### src/rtl/uart_pkg.sv
// uart_pkg: shared types and constants for the buffered UART transmitter.
//   uart_tx_state_t - serialiser FSM states
//   UART_DATA_W     - payload bits per UART frame
package uart_pkg;

   typedef enum logic [1:0] {IDLE, START, DATA, STOP} uart_tx_state_t;

   localparam int UART_DATA_W = 8;

endpackage

### src/rtl/sync_fifo.sv
// sync_fifo: single-clock FIFO with first-word-fall-through read data.
//   clk, rst  - clock, asynchronous active-high reset
//   wr_en     - push wr_data when not full (writes while full are ignored)
//   wr_data   - entry to push
//   rd_en     - pop the head when not empty
//   rd_data   - current head, valid while empty is low
//   full      - DEPTH entries held
//   empty     - no entries held
//   level     - current occupancy
module sync_fifo #(
   parameter int unsigned WIDTH = 8,
   parameter int unsigned DEPTH = 16
) (
   input  logic                       clk,
   input  logic                       rst,
   input  logic                       wr_en,
   input  logic [WIDTH-1:0]           wr_data,
   input  logic                       rd_en,
   output logic [WIDTH-1:0]           rd_data,
   output logic                       full,
   output logic                       empty,
   output logic [$clog2(DEPTH+1)-1:0] level
);

   localparam int unsigned PTR_W = $clog2(DEPTH);
   localparam int unsigned LVL_W = $clog2(DEPTH + 1);

   logic [WIDTH-1:0] mem [DEPTH];
   logic [PTR_W-1:0] wr_ptr_q, rd_ptr_q;
   logic [LVL_W-1:0] level_q, level_d;
   logic             push, pop;

   // full/empty come straight from the registered count, so a pop in the
   // same cycle never makes room for a write.
   assign full    = (level_q == LVL_W'(DEPTH));
   assign empty   = (level_q == '0);
   assign level   = level_q;
   assign push    = wr_en && !full;
   assign pop     = rd_en && !empty;
   assign rd_data = mem[rd_ptr_q];

   always_comb begin
      level_d = level_q;
      if (push && !pop) begin
         level_d = level_q + 1'b1;
      end else if (pop && !push) begin
         level_d = level_q - 1'b1;
      end
   end

   always_ff @(posedge clk or posedge rst) begin
      if (rst) begin
         wr_ptr_q <= '0;
         rd_ptr_q <= '0;
         level_q  <= '0;
      end else begin
         if (push) wr_ptr_q <= wr_ptr_q + 1'b1;
         if (pop)  rd_ptr_q <= rd_ptr_q + 1'b1;
         level_q <= level_d;
      end
   end

   // Storage needs no reset; only the pointers define what is valid.
   always_ff @(posedge clk) begin
      if (push) mem[wr_ptr_q] <= wr_data;
   end

endmodule

### src/rtl/uart_tx_fifo.sv
// uart_tx_fifo: buffered 8N1 UART transmitter fed by a core store strobe.
//   clk, rst  - clock, asynchronous active-high reset
//   wr_en     - store strobe, one byte queued per cycle high
//   wr_data   - store data, only [7:0] is transmitted
//   ovf_clr   - clears the sticky overflow flag (a same-cycle drop wins)
//   txd       - registered serial output, idle high
//   full      - FIFO holds FIFO_DEPTH bytes
//   idle      - FIFO empty and serialiser idle
//   overflow  - sticky, a write was dropped because the FIFO was full
//   level     - FIFO occupancy
module uart_tx_fifo
   import uart_pkg::*;
#(
   parameter int unsigned CLKS_PER_BIT = 868,
   parameter int unsigned FIFO_DEPTH   = 16
) (
   input  logic                            clk,
   input  logic                            rst,
   input  logic                            wr_en,
   input  logic [31:0]                     wr_data,
   input  logic                            ovf_clr,
   output logic                            txd,
   output logic                            full,
   output logic                            idle,
   output logic                            overflow,
   output logic [$clog2(FIFO_DEPTH+1)-1:0] level
);

   localparam int unsigned CNT_W = $clog2(CLKS_PER_BIT);

   uart_tx_state_t         state_q, state_d;
   logic [CNT_W-1:0]       cnt_q, cnt_d;
   logic [2:0]             idx_q, idx_d;
   logic [UART_DATA_W-1:0] sh_q, sh_d;
   logic [UART_DATA_W-1:0] head;
   logic                   txd_q, txd_d;
   logic                   ovf_q, ovf_d;
   logic                   pop, empty, last_tick;
   logic                   unused_wr_hi;

   assign unused_wr_hi = ^wr_data[31:UART_DATA_W];

   sync_fifo #(
      .WIDTH (UART_DATA_W),
      .DEPTH (FIFO_DEPTH)
   ) u_fifo (
      .clk     (clk),
      .rst     (rst),
      .wr_en   (wr_en),
      .wr_data (wr_data[UART_DATA_W-1:0]),
      .rd_en   (pop),
      .rd_data (head),
      .full    (full),
      .empty   (empty),
      .level   (level)
   );

   assign last_tick = (cnt_q == CNT_W'(CLKS_PER_BIT - 1));

   always_comb begin
      state_d = state_q;
      cnt_d   = cnt_q + 1'b1;
      idx_d   = idx_q;
      sh_d    = sh_q;
      pop     = 1'b0;
      unique case (state_q)
         IDLE: begin
            cnt_d = '0;
            if (!empty) begin
               pop     = 1'b1;
               sh_d    = head;
               state_d = START;
            end
         end
         START: begin
            if (last_tick) begin
               cnt_d   = '0;
               idx_d   = '0;
               state_d = DATA;
            end
         end
         DATA: begin
            if (last_tick) begin
               cnt_d = '0;
               if (idx_q == 3'd7) begin
                  state_d = STOP;
               end else begin
                  idx_d = idx_q + 1'b1;
               end
            end
         end
         STOP: begin
            if (last_tick) begin
               cnt_d = '0;
               // Chain straight into the next start bit when more is queued.
               if (!empty) begin
                  pop     = 1'b1;
                  sh_d    = head;
                  state_d = START;
               end else begin
                  state_d = IDLE;
               end
            end
         end
         default: state_d = IDLE;
      endcase
   end

   // Line level follows the state one cycle later through the output flop.
   always_comb begin
      txd_d = 1'b1;
      unique case (state_q)
         START:   txd_d = 1'b0;
         DATA:    txd_d = sh_q[idx_q];
         default: txd_d = 1'b1;
      endcase
   end

   // A dropped write takes priority over a clear in the same cycle.
   always_comb begin
      ovf_d = ovf_q;
      if (wr_en && full) begin
         ovf_d = 1'b1;
      end else if (ovf_clr) begin
         ovf_d = 1'b0;
      end
   end

   always_ff @(posedge clk or posedge rst) begin
      if (rst) begin
         state_q <= IDLE;
         cnt_q   <= '0;
         idx_q   <= '0;
         sh_q    <= '0;
         txd_q   <= 1'b1;
         ovf_q   <= 1'b0;
      end else begin
         state_q <= state_d;
         cnt_q   <= cnt_d;
         idx_q   <= idx_d;
         sh_q    <= sh_d;
         txd_q   <= txd_d;
         ovf_q   <= ovf_d;
      end
   end

   assign txd      = txd_q;
   assign overflow = ovf_q;
   assign idle     = empty && (state_q == IDLE);

endmodule

### config.mk
export PLATFORM = ihp-sg13g2
export DESIGN_NAME = uart_tx_fifo
export DESIGN_NICKNAME = d
export VERILOG_FILES = /design/src/rtl/uart_pkg.sv /design/src/rtl/sync_fifo.sv /design/src/rtl/uart_tx_fifo.sv
export SDC_FILE = /design/constraint.sdc
export NUM_CORES = 1
export LEC_CHECK = 0
export BUFFER_PORTS_ARGS = -buffer_cell sg13g2_buf_4
export CAP_MARGIN = 20
export CORE_MARGIN = 18
export CORE_UTILIZATION = 55
export DETAILED_ROUTE_END_ITERATION = 7
export GPL_ROUTABILITY_DRIVEN = 0
export GPL_TIMING_DRIVEN = 0
export PLACE_DENSITY = 0.81
export SLEW_MARGIN = 30
export SYNTH_ARGS = -nofsm -noshare
export SYNTH_HDL_FRONTEND = slang
export SYNTH_SLANG_ARGS = --single-unit
### constraint.sdc
create_clock -name clk -period 2.7 [get_ports clk]
set_input_delay 0.54 -clock clk [delete_from_list [all_inputs] [get_ports clk]]
set_output_delay 0.54 -clock clk [all_outputs]
set_load 0.03 [all_outputs]
; ---- Word-level counts from Yosys, hierarchy flattened
; Memories as Yosys holds them, arrays and structs flattened.
; Index checks and enable logic that the tools add are counted.
; W data, S select, Z words.
[op_classes]
n_eq_ne = 12
magnitude_cmp = 1
add_sub_neg = 6
mux = 28
reduce_logical = 20
[ops]
columns = op, count
row1 = $pmux W10 S2, 1
row2 = $mux W8, 2
row3 = $pmux W8 S2, 1
row4 = $ne A2 B2 Y1 const B, 6
row5 = $add A10 B1 Y10 const B, 1
row6 = $eq A10 B10 Y1 const B, 1
row7 = $mux W10, 1
row8 = $mux W2, 5
row9 = $mux W5, 2
row10 = $mux W3, 3
row11 = $add A4 B1 Y4 const B, 2
row12 = $mux W1, 8
row13 = $pmux W2 S4, 1
row14 = $reduce_bool A2 Y1, 4
row15 = $logic_and A1 B1 Y1, 6
row16 = $pmux W3 S2, 1
row17 = $add A5 B1 Y5 const B, 1
row18 = $eq A5 B5 Y1 const B, 1
row19 = $logic_not A5 Y1, 1
row20 = $reduce_and A5 Y1, 1
row21 = $sub A5 B1 Y5 const B, 1
row22 = $eq A2 B2 Y1 const B, 2
row23 = $logic_not A1 Y1, 4
row24 = $lt A3 B4 Y1 const B, 1
row25 = other kinds (9), 10
[word_totals]
word_cells = 77
ramBits = 128
input_bits = 36
ff_bits = 38
n_memories = 1
out_inout_bits = 9
[mem_list]
columns = memory, depth, width, rd, rd_ports_with_merged_regs, write_ports, line_no
row1 = u_fifo.mem, 16, 8, 1, 0, 1, sync_fifo.sv:28  ; logic [WIDTH-1:0] mem [DEPTH];

; ---- Longest topological paths before layout
; Gate-level depths: netlist (run 1).
[depth]
ltp_word = 8
depth_mapped = 8
ltp_nobuf = 5

; ---- Hierarchy
; Synthesis (run 1) repeated with hierarchy kept, for this count alone.
[unflattened]
hier_cells = 608
hier_area_um2 = 14574.4
[modules_own_cells]
columns = module, area_per_inst_um2, cells_each, seq_area_each_um2, n_inst
row1 = sync_fifo, 12261.2, 480, 6907.4, 1
row2 = uart_tx_fifo, 2313.2, 128, 1224.7, 1

; ---- Worst setup path before layout (run 1)
; OpenSTA, ideal clock, no wires.
[synth_path]
path_type = reg2out
start = register u_fifo.level_q[0], in the netlist u_fifo.level[0]
end = output idle
arrival_ps = 966
stages_incl_launch_ff = 5
slack_ps = 1194
required_time_ps = 2160
cell_sequence = dfrbpq_1 -> buf_8 -> nor4_2 -> nand2b_1 -> nor2_1
[synth_between]
elab_chain_cells = 2
[synth_rtl]
columns = element, line_no
row1 = from (decl), sync_fifo.sv:30  ; logic [LVL_W-1:0] level_q, level_d;
row2 = from (signal assigned), sync_fifo.sv:59  ; level_q <= level_d;
row3 = $logic_not A5 Y1, sync_fifo.sv:36  ; assign empty = (level_q == '0);
row4 = $logic_and A1 B1 Y1, uart_tx_fifo.sv:149  ; assign idle = empty && (state_q == IDLE);
row5 = to (decl), uart_tx_fifo.sv:24  ; output logic idle,
; No other way between the ends.

; ---- Final worst setup path (run 1)
; Ends and elaborated chain as after synthesis.

==> metrics.md, run 1 <==
| Metric | Value |
|---|---|
| Status | finished with violations |
| Setup TNS | 0 ns |
| Clock power frac | about 28% |
| DP HPWL | between 15 and 20 mm |
| Violated checks | fanout limit |
| Switching part of the total | approximately a fifth |
| Top delay family on crit path | simple AND/OR/NAND/NOR gates |
| Max-fanout violation count | 1 |
| Max-slew violation count | 0 |
| ANT nets after route | 0 |
| Cts bufs inserted | between 40 and 50 |
| Die height | between 150 and 200 µm |
| Die Wd | 197 µm |
| HP Start | cnt_q[0] |
| Worst ir drop on vdd | roughly 0.0061 V |
| Nets | slightly above 800 |
| CP Class | reg -> out |
| Top_reg_cell synth | dfrbpq_1 |
| Hold depth | 1 |
| 1st-iter DRT viols | 210 |
| Switching power | between 1.5 and 2 mW |
| Syn_area_per_cell | 24.7 µm² |
| TritonCTS sink count | about 170 |
| R2R depth | 7 |
| Measured slew at the worst slew-check pin | between 0.4 and 0.5 ns |
| Number of global-route vias before repair | between 5000 and 6000 |
| Final WL | between 20 and 25 mm |
| Setup violators final | 0 |
| Tap cells | 0 |
| # port buffers | 11 |
| Critical path fanouts, max | 7 |
| Largest net degree at the start of global routing | 17 |
| Most frequent cells in the layout | 166 x dfrbpq_1, 138 x mux2_1, 128 x tiehi, 58 x buf_1, 36 x buf_8 |
| Post-synthesis register bit count | 166 |
| Design area | between 15000 and 20000 µm² |
| Share of cells above drive strength 1 | a little under an eighth |
| Core Region | between 20000 and 30000 µm² |
| H-tree depth | 5 |
| Most common cell after layout, fill and taps aside | dfrbpq_1 |
| Yosys warns | 1 |
| Hold Crit Class | reg -> reg |
| Maximum clock rate | 508 MHz |
| FF-to-FF End | sh_q[4] |
| Crit path time final | between 1.5 and 2 ns |
| CP Launch Type | register |
| Maxcap violations | 0 |
| Clock-pin slew on the worst setup and hold paths | ~0.020 ns |
| Comb pwr share | roughly 16% |
| GRT Total Usage | around 9% |
| Final hold violation count | 0 |
| Worst path max stage delay | 0.26 ns |
| Die Area | between 30000 and 40000 µm² |
| Hold buffer count at cts | 0 |
| Crit-path slowest cell | nor4_2 |
| Remaining Overflow, GRT | 0 |
| Req. time, crit path | 2.16 ns |
| Reg2Reg Setup Slack | around 0.9 ns |
| DRC errors left | 0 |
| Wire length per cell | around 31 µm |
| Post-synth cell types | 33 |
| Crit-path cells | buf_8, nor4_2, nand2b_1, nor2_1, buf_4 |
| Antenna violations before repair | 0 |
| Leakage power | approximately 660 nW |
| Register area share after synthesis | 56.8% |
| First-pass DRT Iterations | 4 |
| CTS tree | done |
| Hold EP | cnt_q[0] |
| Slew headroom | roughly 81% |
| Routed vias | just over 5000 |
| N_diodes | 0 |
| Flop pwr share | around 56% |
| Rows | 42 |
| Clock root buffer | buf_8 |
| Post-CTS setup buffer count | 0 |
| Internal power | 7.28 mW |
| First-pass GRT wire length | just under 40 mm |
| # fillers | between 1000 and 1500 |
| Worst path buffer plus inverter count | 2 |
| Clk Latency, worst-skew pair | 0.37 ns |
| CP Capture Type | primary output |
| CTS max path bufs | 3 |
| Post-DP Area | between 15000 and 20000 µm² |
| Via density | about 6.4 |
| IO Pins | 45 |
| Post-synthesis cell area | 14300 µm² |
| Mapped Cells | 580 |
| RSZ-0062 raised after global routing | no |
| Final Skew | slightly below 0.01 ns |
| Synth-to-layout area growth | 19.5% |
| PostCTS Resize Cnt | 0 |
| Initial Utilization | a little under three fifths |
| R2r startpoint | u_fifo.rd_ptr_q[0] |
| P per Cell Area | roughly 520 nW/µm² |
| Final Cycle Share | roughly 73% |
| Crit path DAT | between 1 and 1.5 ns |
==> through the flow <==
step / std cells / hold slack [ns] / setup slack (ns) / utilization, % / total power [mW]
floorplan: 707 / 0.269 / 1.19 / - / 6.00
CTS: 797 / 0.305 / 0.702 / 67.1 / 8.98
global placement: 718 / 0.284 / 0.996 / 60.4 / 6.30
detailed placement: 742 / 0.298 / 0.924 / 61.0 / 6.41
finish: 797 / 0.304 / 0.730 / 67.1 / 8.96
global route: 797 / 0.327 / 0.591 / 67.1 / 9.29
==> metal layers <==
metal / vias to the layer above / wire [µm] / track usage, %
Metal1: 2556 / - / -
Metal4: 0 / 843 / 0.114
Metal2: 2396 / 14100 / 24.1
Metal5: - / 0 / 0
Metal3: 121 / 9870 / 12.5
==> how the worst max path moves through the flow <==
stage                                from  depth (start not counted)           endpoint
after floorplan           u_fifo.level[0]                          4               idle
after CTS                 u_fifo.level[0]                          5               idle
after global placement                rst                          2            sh_q[0]
final                     u_fifo.level[0]                          5               idle
after detailed placement            wr_en                          6  u_fifo.mem[14][1]
after global routing      u_fifo.level[0]                          5               idle
==> power by group through the flow <==
stage,clock network [mW],registers (mW),logic [mW]
after global routing,2.70,5.06,1.54
after global placement,0,4.96,1.34
after detailed placement,0,5.01,1.40
after CTS,2.57,4.99,1.42
final,2.56,4.99,1.42
after floorplan,0,4.90,1.09
==> Yosys cell counts, types with 3 or more instances <==
cell      instances  area share [%]
dfrbpq_1        166              57
mux2_1          138              17
buf_1            34             1.7
mux4_1           34             9.0
nor2_1           29             1.5
nand2_1          27             1.4
a22oi_1          17             1.3
buf_4            17             1.7
xnor2_1          12             1.2
and2_1            9            0.57
inv_1             9            0.34
xor2_1            9            0.91
a21oi_1           8            0.51
buf_2             8            0.51
and3_1            7            0.62
nor2b_1           7            0.44
nand3_1           6            0.38
a221oi_1          5            0.51
nand4_1           5            0.38
nor3_1            5            0.32
nor4_1            4            0.30
o21ai_1           4            0.25
a21o_1            3            0.27
buf_8             3            0.49
nand2b_1          3            0.19
==> cell families after synthesis <==
group | share of synthesized area (%)
other cells | 0.0507
compound gates | 2.92
flops | 56.8
xor+xnor | 2.13
mux | 26.5
simple gates | 6.79
buf+inv | 4.84
==> worst register-to-register path, stage by stage, from the launching register on <==
cell	delay, ns
dfrbpq_1	0.17
buf_2	0.20
buf_2	0.18
buf_1	0.40
mux4_1	0.39
a22oi_1	0.11
nand2_1	0.09
mux2_1	0.12
==> registers in the layout (all words and copies together) (netlist names) <==
name and flops:
cnt_q 10, idx_q 3, overflow 1, sh_q 8
state_q 2, txd 1, u_fifo.level 5, u_fifo.mem 128
u_fifo.rd_ptr_q 4, u_fifo.wr_ptr_q 4
==> final cells by class <==
type | instances | area (µm²) | area share, %
clock inverters | 6 | 32.7 | 0.191
plain buffers | 62 | 637 | 3.72
multi-input cells | 341 | 5500 | 32.1
clock buffers | 49 | 1500 | 8.79
tie cells | 128 | 929 | 5.43
flip-flops and latches | 166 | 8130 | 47.5
inverters | 10 | 56.2 | 0.329
repair buffers | 35 | 334 | 1.95
No activity file was read; power rests on OpenSTA's default activity.
==> run 2: changes to the inputs <==
ABC_AREA = 1   (was unset)
clock period = 1.92 ns   (was 2.7 ns; I/O delays follow)
==> run 2 against run 1 <==
Compared with the run above:
- the flow still finishes with violations (fanout limit)
- critical path depth is 6 higher
- synthesized area is 0.32% lower
- worst hold slack worse by 0.14 ns
- flip-flop and latch count stayed put
- critical path type is now reg -> reg
- wire length is 26% higher
- setup slack worse by 0.63 ns
- clock power is 42% higher
- utilization is 1.3 points higher
- first-iteration DRC count is 140% higher
- clock skew is 0.0016 ns lower
==> metrics.md, run 2 <==
| Metric | Value |
|---|---|
| Clock-pin slew on the worst setup and hold paths | 0.03 ns (was 0.02 ns) |
| Final hold violation count | 0 (unchanged) |
| Mapped Cells | 887 (was 580) |
| Post-synth cell types | 29 (was 33) |
| Largest family of logic cells by synthesized area | simple AND/OR/NAND/NOR gates (was multiplexers) |
| Clk Latency, worst-skew pair | 0.37 ns (about the same) |
| CP most frequent cell | buf_1 |
| Final Cycle Share | a little over nine tenths |
| Most frequent cells in the layout | 171 x nand2_1, 166 x dfrbpq_1, 142 x o21ai_1, 128 x tiehi, 85 x buf_1 (was 166 x dfrbpq_1, 138 x mux2_1, 128 x tiehi, 58 x buf_1, 36 x buf_8) |
| Die Wd | 197 µm (about the same) |
| Post-synthesis register bit count | 166 (unchanged) |
| Hold Crit Class | in -> reg (was reg -> reg) |
| Slew headroom | 87.6% (was 80.8%) |
| Register area share after synthesis | 56.9% (was 56.8%) |
| Worst ir drop on vdd | 0.0198 V (was 0.00607 V) |
| Leakage power | 628 nW (was 662 nW) |
| Maxcap violations | 0 (unchanged) |
| Max-slew violation count | 0 (unchanged) |
| Die Area | 38900 µm² (was 39000 µm²) |
| CP Launch Type | register (unchanged) |
| Synth-to-layout area growth | 22.3% (was 19.5%) |
| Number of global-route vias before repair | 6903 (was 5268) |
| Cts bufs inserted | 49 (unchanged) |
| Commonest cells in the netlist | 171 x nand2_1, 166 x dfrbpq_1, 142 x o21ai_1 (was 166 x dfrbpq_1, 138 x mux2_1, 34 x buf_1, 34 x mux4_1, 29 x nor2_1) |
| Crit path DAT | 2.08 ns (was 1.43 ns) |
| Share of the synthesized area in the top cell type | 56.9% (was 56.8%) |
| Hold buffer count at cts | 0 (unchanged) |
| Crit-path cells | buf_1, buf_1, inv_1, buf_1, buf_1, nand2b_1, nand3_1, nand3_1, nand3_1, a21oi_1, a21o_1 (was buf_8, nor4_2, nand2b_1, nor2_1, buf_4) |
| DRC errors left | 0 (unchanged) |
| Measured slew at the worst slew-check pin | 0.311 ns (was 0.482 ns) |
| TritonCTS sink count | 166 (unchanged) |
| Count leader, synth | nand2_1 (was dfrbpq_1) |
| Clock root buffer | buf_8 (unchanged) |
| Final WL | 31.1 mm (was 24.8 mm) |
| Cell taking the most area after synthesis | dfrbpq_1 (unchanged) |
| CTS max path bufs | 3 (unchanged) |
| Req. time, crit path | 2.17 ns (was 2.16 ns) |
| Syn_area_per_cell | 16.1 µm² (was 24.7 µm²) |
| Biggest register | u_fifo.mem (unchanged) |
| Wire length per cell | 27.1 µm (was 31.1 µm) |
| XOR/XNOR Fraction of Synth Area | 1.12% (was 2.13%) |
| Tap cells | 0 (unchanged) |
| Post-DP Area | 15900 µm² (was 15600 µm²) |
| Rows | 42 (unchanged) |
| # port buffers | 20 (was 11) |
| Worst path buffer plus inverter count | 5 (was 2) |
| CP Capture Type | register (was primary output) |
| Setup violators final | 0 (unchanged) |
| Nets | 1179 (was 829) |
| Routed vias | 7019 (was 5073) |
| Remaining Overflow, GRT | 0 (unchanged) |
| Total power | 13.5 mW (was 8.96 mW) |
| IO Pins | 45 (unchanged) |
| Worst path max stage delay | 0.23 ns (was 0.26 ns) |
| Top flop regs | u_fifo.mem x128, cnt_q x10, sh_q x8 (unchanged) |
| Post-place setup slack | 0.0541 ns (was 0.924 ns) |
| Design area | 17500 µm² (was 17100 µm²) |
| Top cells by area, synth | dfrbpq_1 57%, o21ai_1 9.0%, nand2_1 8.7% (was dfrbpq_1 57%, mux2_1 17%, mux4_1 9.0%) |
| Initial Utilization | 55.9% (was 56.1%) |
| Largest net degree at the start of global routing | 17 (unchanged) |
| Core Region | 25500 µm² (unchanged) |
| Hold_ws | 0.162 ns (was 0.304 ns) |
| ANT nets after route | 0 (unchanged) |
| Final Worst Setup Slack | 0.0965 ns (was 0.730 ns) |
| CTS tree | done (unchanged) |
| CP Class | reg -> reg (was reg -> out) |
| Crit path time final | about 1.8 ns |
| Top_reg_cell synth | dfrbpq_1 (unchanged) |
| 1st-iter DRT viols | 501 (was 210) |
| Status | finished with violations (unchanged) |
| GRT Total Usage | 10.9% (was 8.83%) |
| First-pass DRT Iterations | 5 (was 4) |
| First-pass GRT wire length | 47.9 mm (was 38.7 mm) |
| H-tree depth | 5 (unchanged) |
| Final Skew | 0.00809 ns (was 0.00972 ns) |
| Setup TNS | 0 ns (unchanged) |
| Max-fanout violation count | 1 (unchanged) |
| Yosys warns | 1 (unchanged) |
| Via density | 6.12 (was 6.37) |
| Post-synthesis cell area | 14300 µm² (about the same) |
| Share of cells above drive strength 1 | 11.9% (was 11.4%) |
| Critical path fanouts, max | 8 (was 7) |
| P per Cell Area | 775 nW/µm² (was 524 nW/µm²) |
| Most common cell after layout, fill and taps aside | nand2_1 (was dfrbpq_1) |
| Violated checks | fanout limit (unchanged) |
| RSZ-0062 raised after global routing | no (unchanged) |
| DP HPWL | 22.9 mm (was 18.4 mm) |
| Post-synthesis compound-gate area fraction | 14.4% (was 2.92%) |
| Simple-gate area share of the yosys netlist | 22.0% (was 6.79%) |
| N_diodes | 0 (unchanged) |
| Crit-path slowest cell | buf_1 (was nor4_2) |
| Mux cell area share after synthesis | 0% (was 26.5%) |
| Top delay family on crit path | buffers and inverters (was simple AND/OR/NAND/NOR gates) |
| Die height | 197 µm (about the same) |
| Maximum clock rate | 548 MHz |
| Max reg flops | 128 (unchanged) |
| Antenna violations before repair | 0 (unchanged) |
[run 2: cell types whose count changed after synthesis, moves of 9 or more]
cell,delta
nand2b_1,+46
buf_4,-11
nand2_1,+144
mux4_1,-34
mux2_1,-138
o21ai_1,+138
a21oi_1,+49
inv_1,+46
xor2_1,-9
nand2_2,+26
nand3_1,+67
[run 2: cells by family after synthesis]
| family | Yosys count |
|---|---|
| buffers and inverters | 111 |
| DFF | 166 |
| xor gates and xnor gates | 11 |
| other | 1 |
| and+or+nand+nor | 378 |
| AOI/OAI and AO/OA | 220 |
[run 2: stage by stage]
step / util, % / instances
detailed placement: 62.1 / 1085
CTS: 68.2 / 1140
finish: 68.4 / 1147
floorplan: - / 1014
global route: 68.4 / 1147
global placement: 60.7 / 1034
[run 2: worst reg2reg max path, delay by kind of cell, from the launching register on]
kind | cells | stage delay [ns]
buf+inv | 5 | 0.85
simple gates | 4 | 0.42
compound gates | 2 | 0.28
flops | 1 | 0.16
[run 2: repair_timing]
item                                    4_1_cts  5_1_grt
endpoints found under the setup margin        0        8
setup buffers                                 0        7
gates resized for setup                       0        5
[run 2: power breakdown]
part	total [mW]	switching (mW)	internal (mW)
Sequential	7.10	0.490	6.61
Clock	3.63	1.15	2.48
Combinational	2.80	1.76	1.04
[run 2: layer usage]
layer	vias up	global-route usage, %	wire length [µm]
Metal1	3468	-	-
Metal2	3177	27.2	15200
Metal3	366	16.9	13300
Metal4	8	0.686	2490
Metal5	-	0.0896	93
[run 2: cell type report]
class,count,area (µm²)
flip-flops and latches,166,8130
multi-input cells,609,5360
tie cells,128,929
repair buffers,78,719
fillers,1164,8070
plain buffers,48,426
inverters,63,363
clock inverters,6,32.7
clock buffers,49,1500
[run 2: path summary, 6_finish.rpt]
check	startpoint	to	slack, ns	depth (start not counted)
worst max-delay path	u_fifo.rd_ptr_q[0]	sh_q[6]	0.1	11
worst min-delay path	ovf_clr	overflow	0.16	2
worst max register to register	u_fifo.rd_ptr_q[0]	sh_q[6]	0.1	11
worst min register to register	cnt_q[0]	cnt_q[0]	0.28	1
max in group asynchronous	rst	cnt_q[6]	0.83	5
min in group asynchronous	rst	state_q[0]	0.27	2
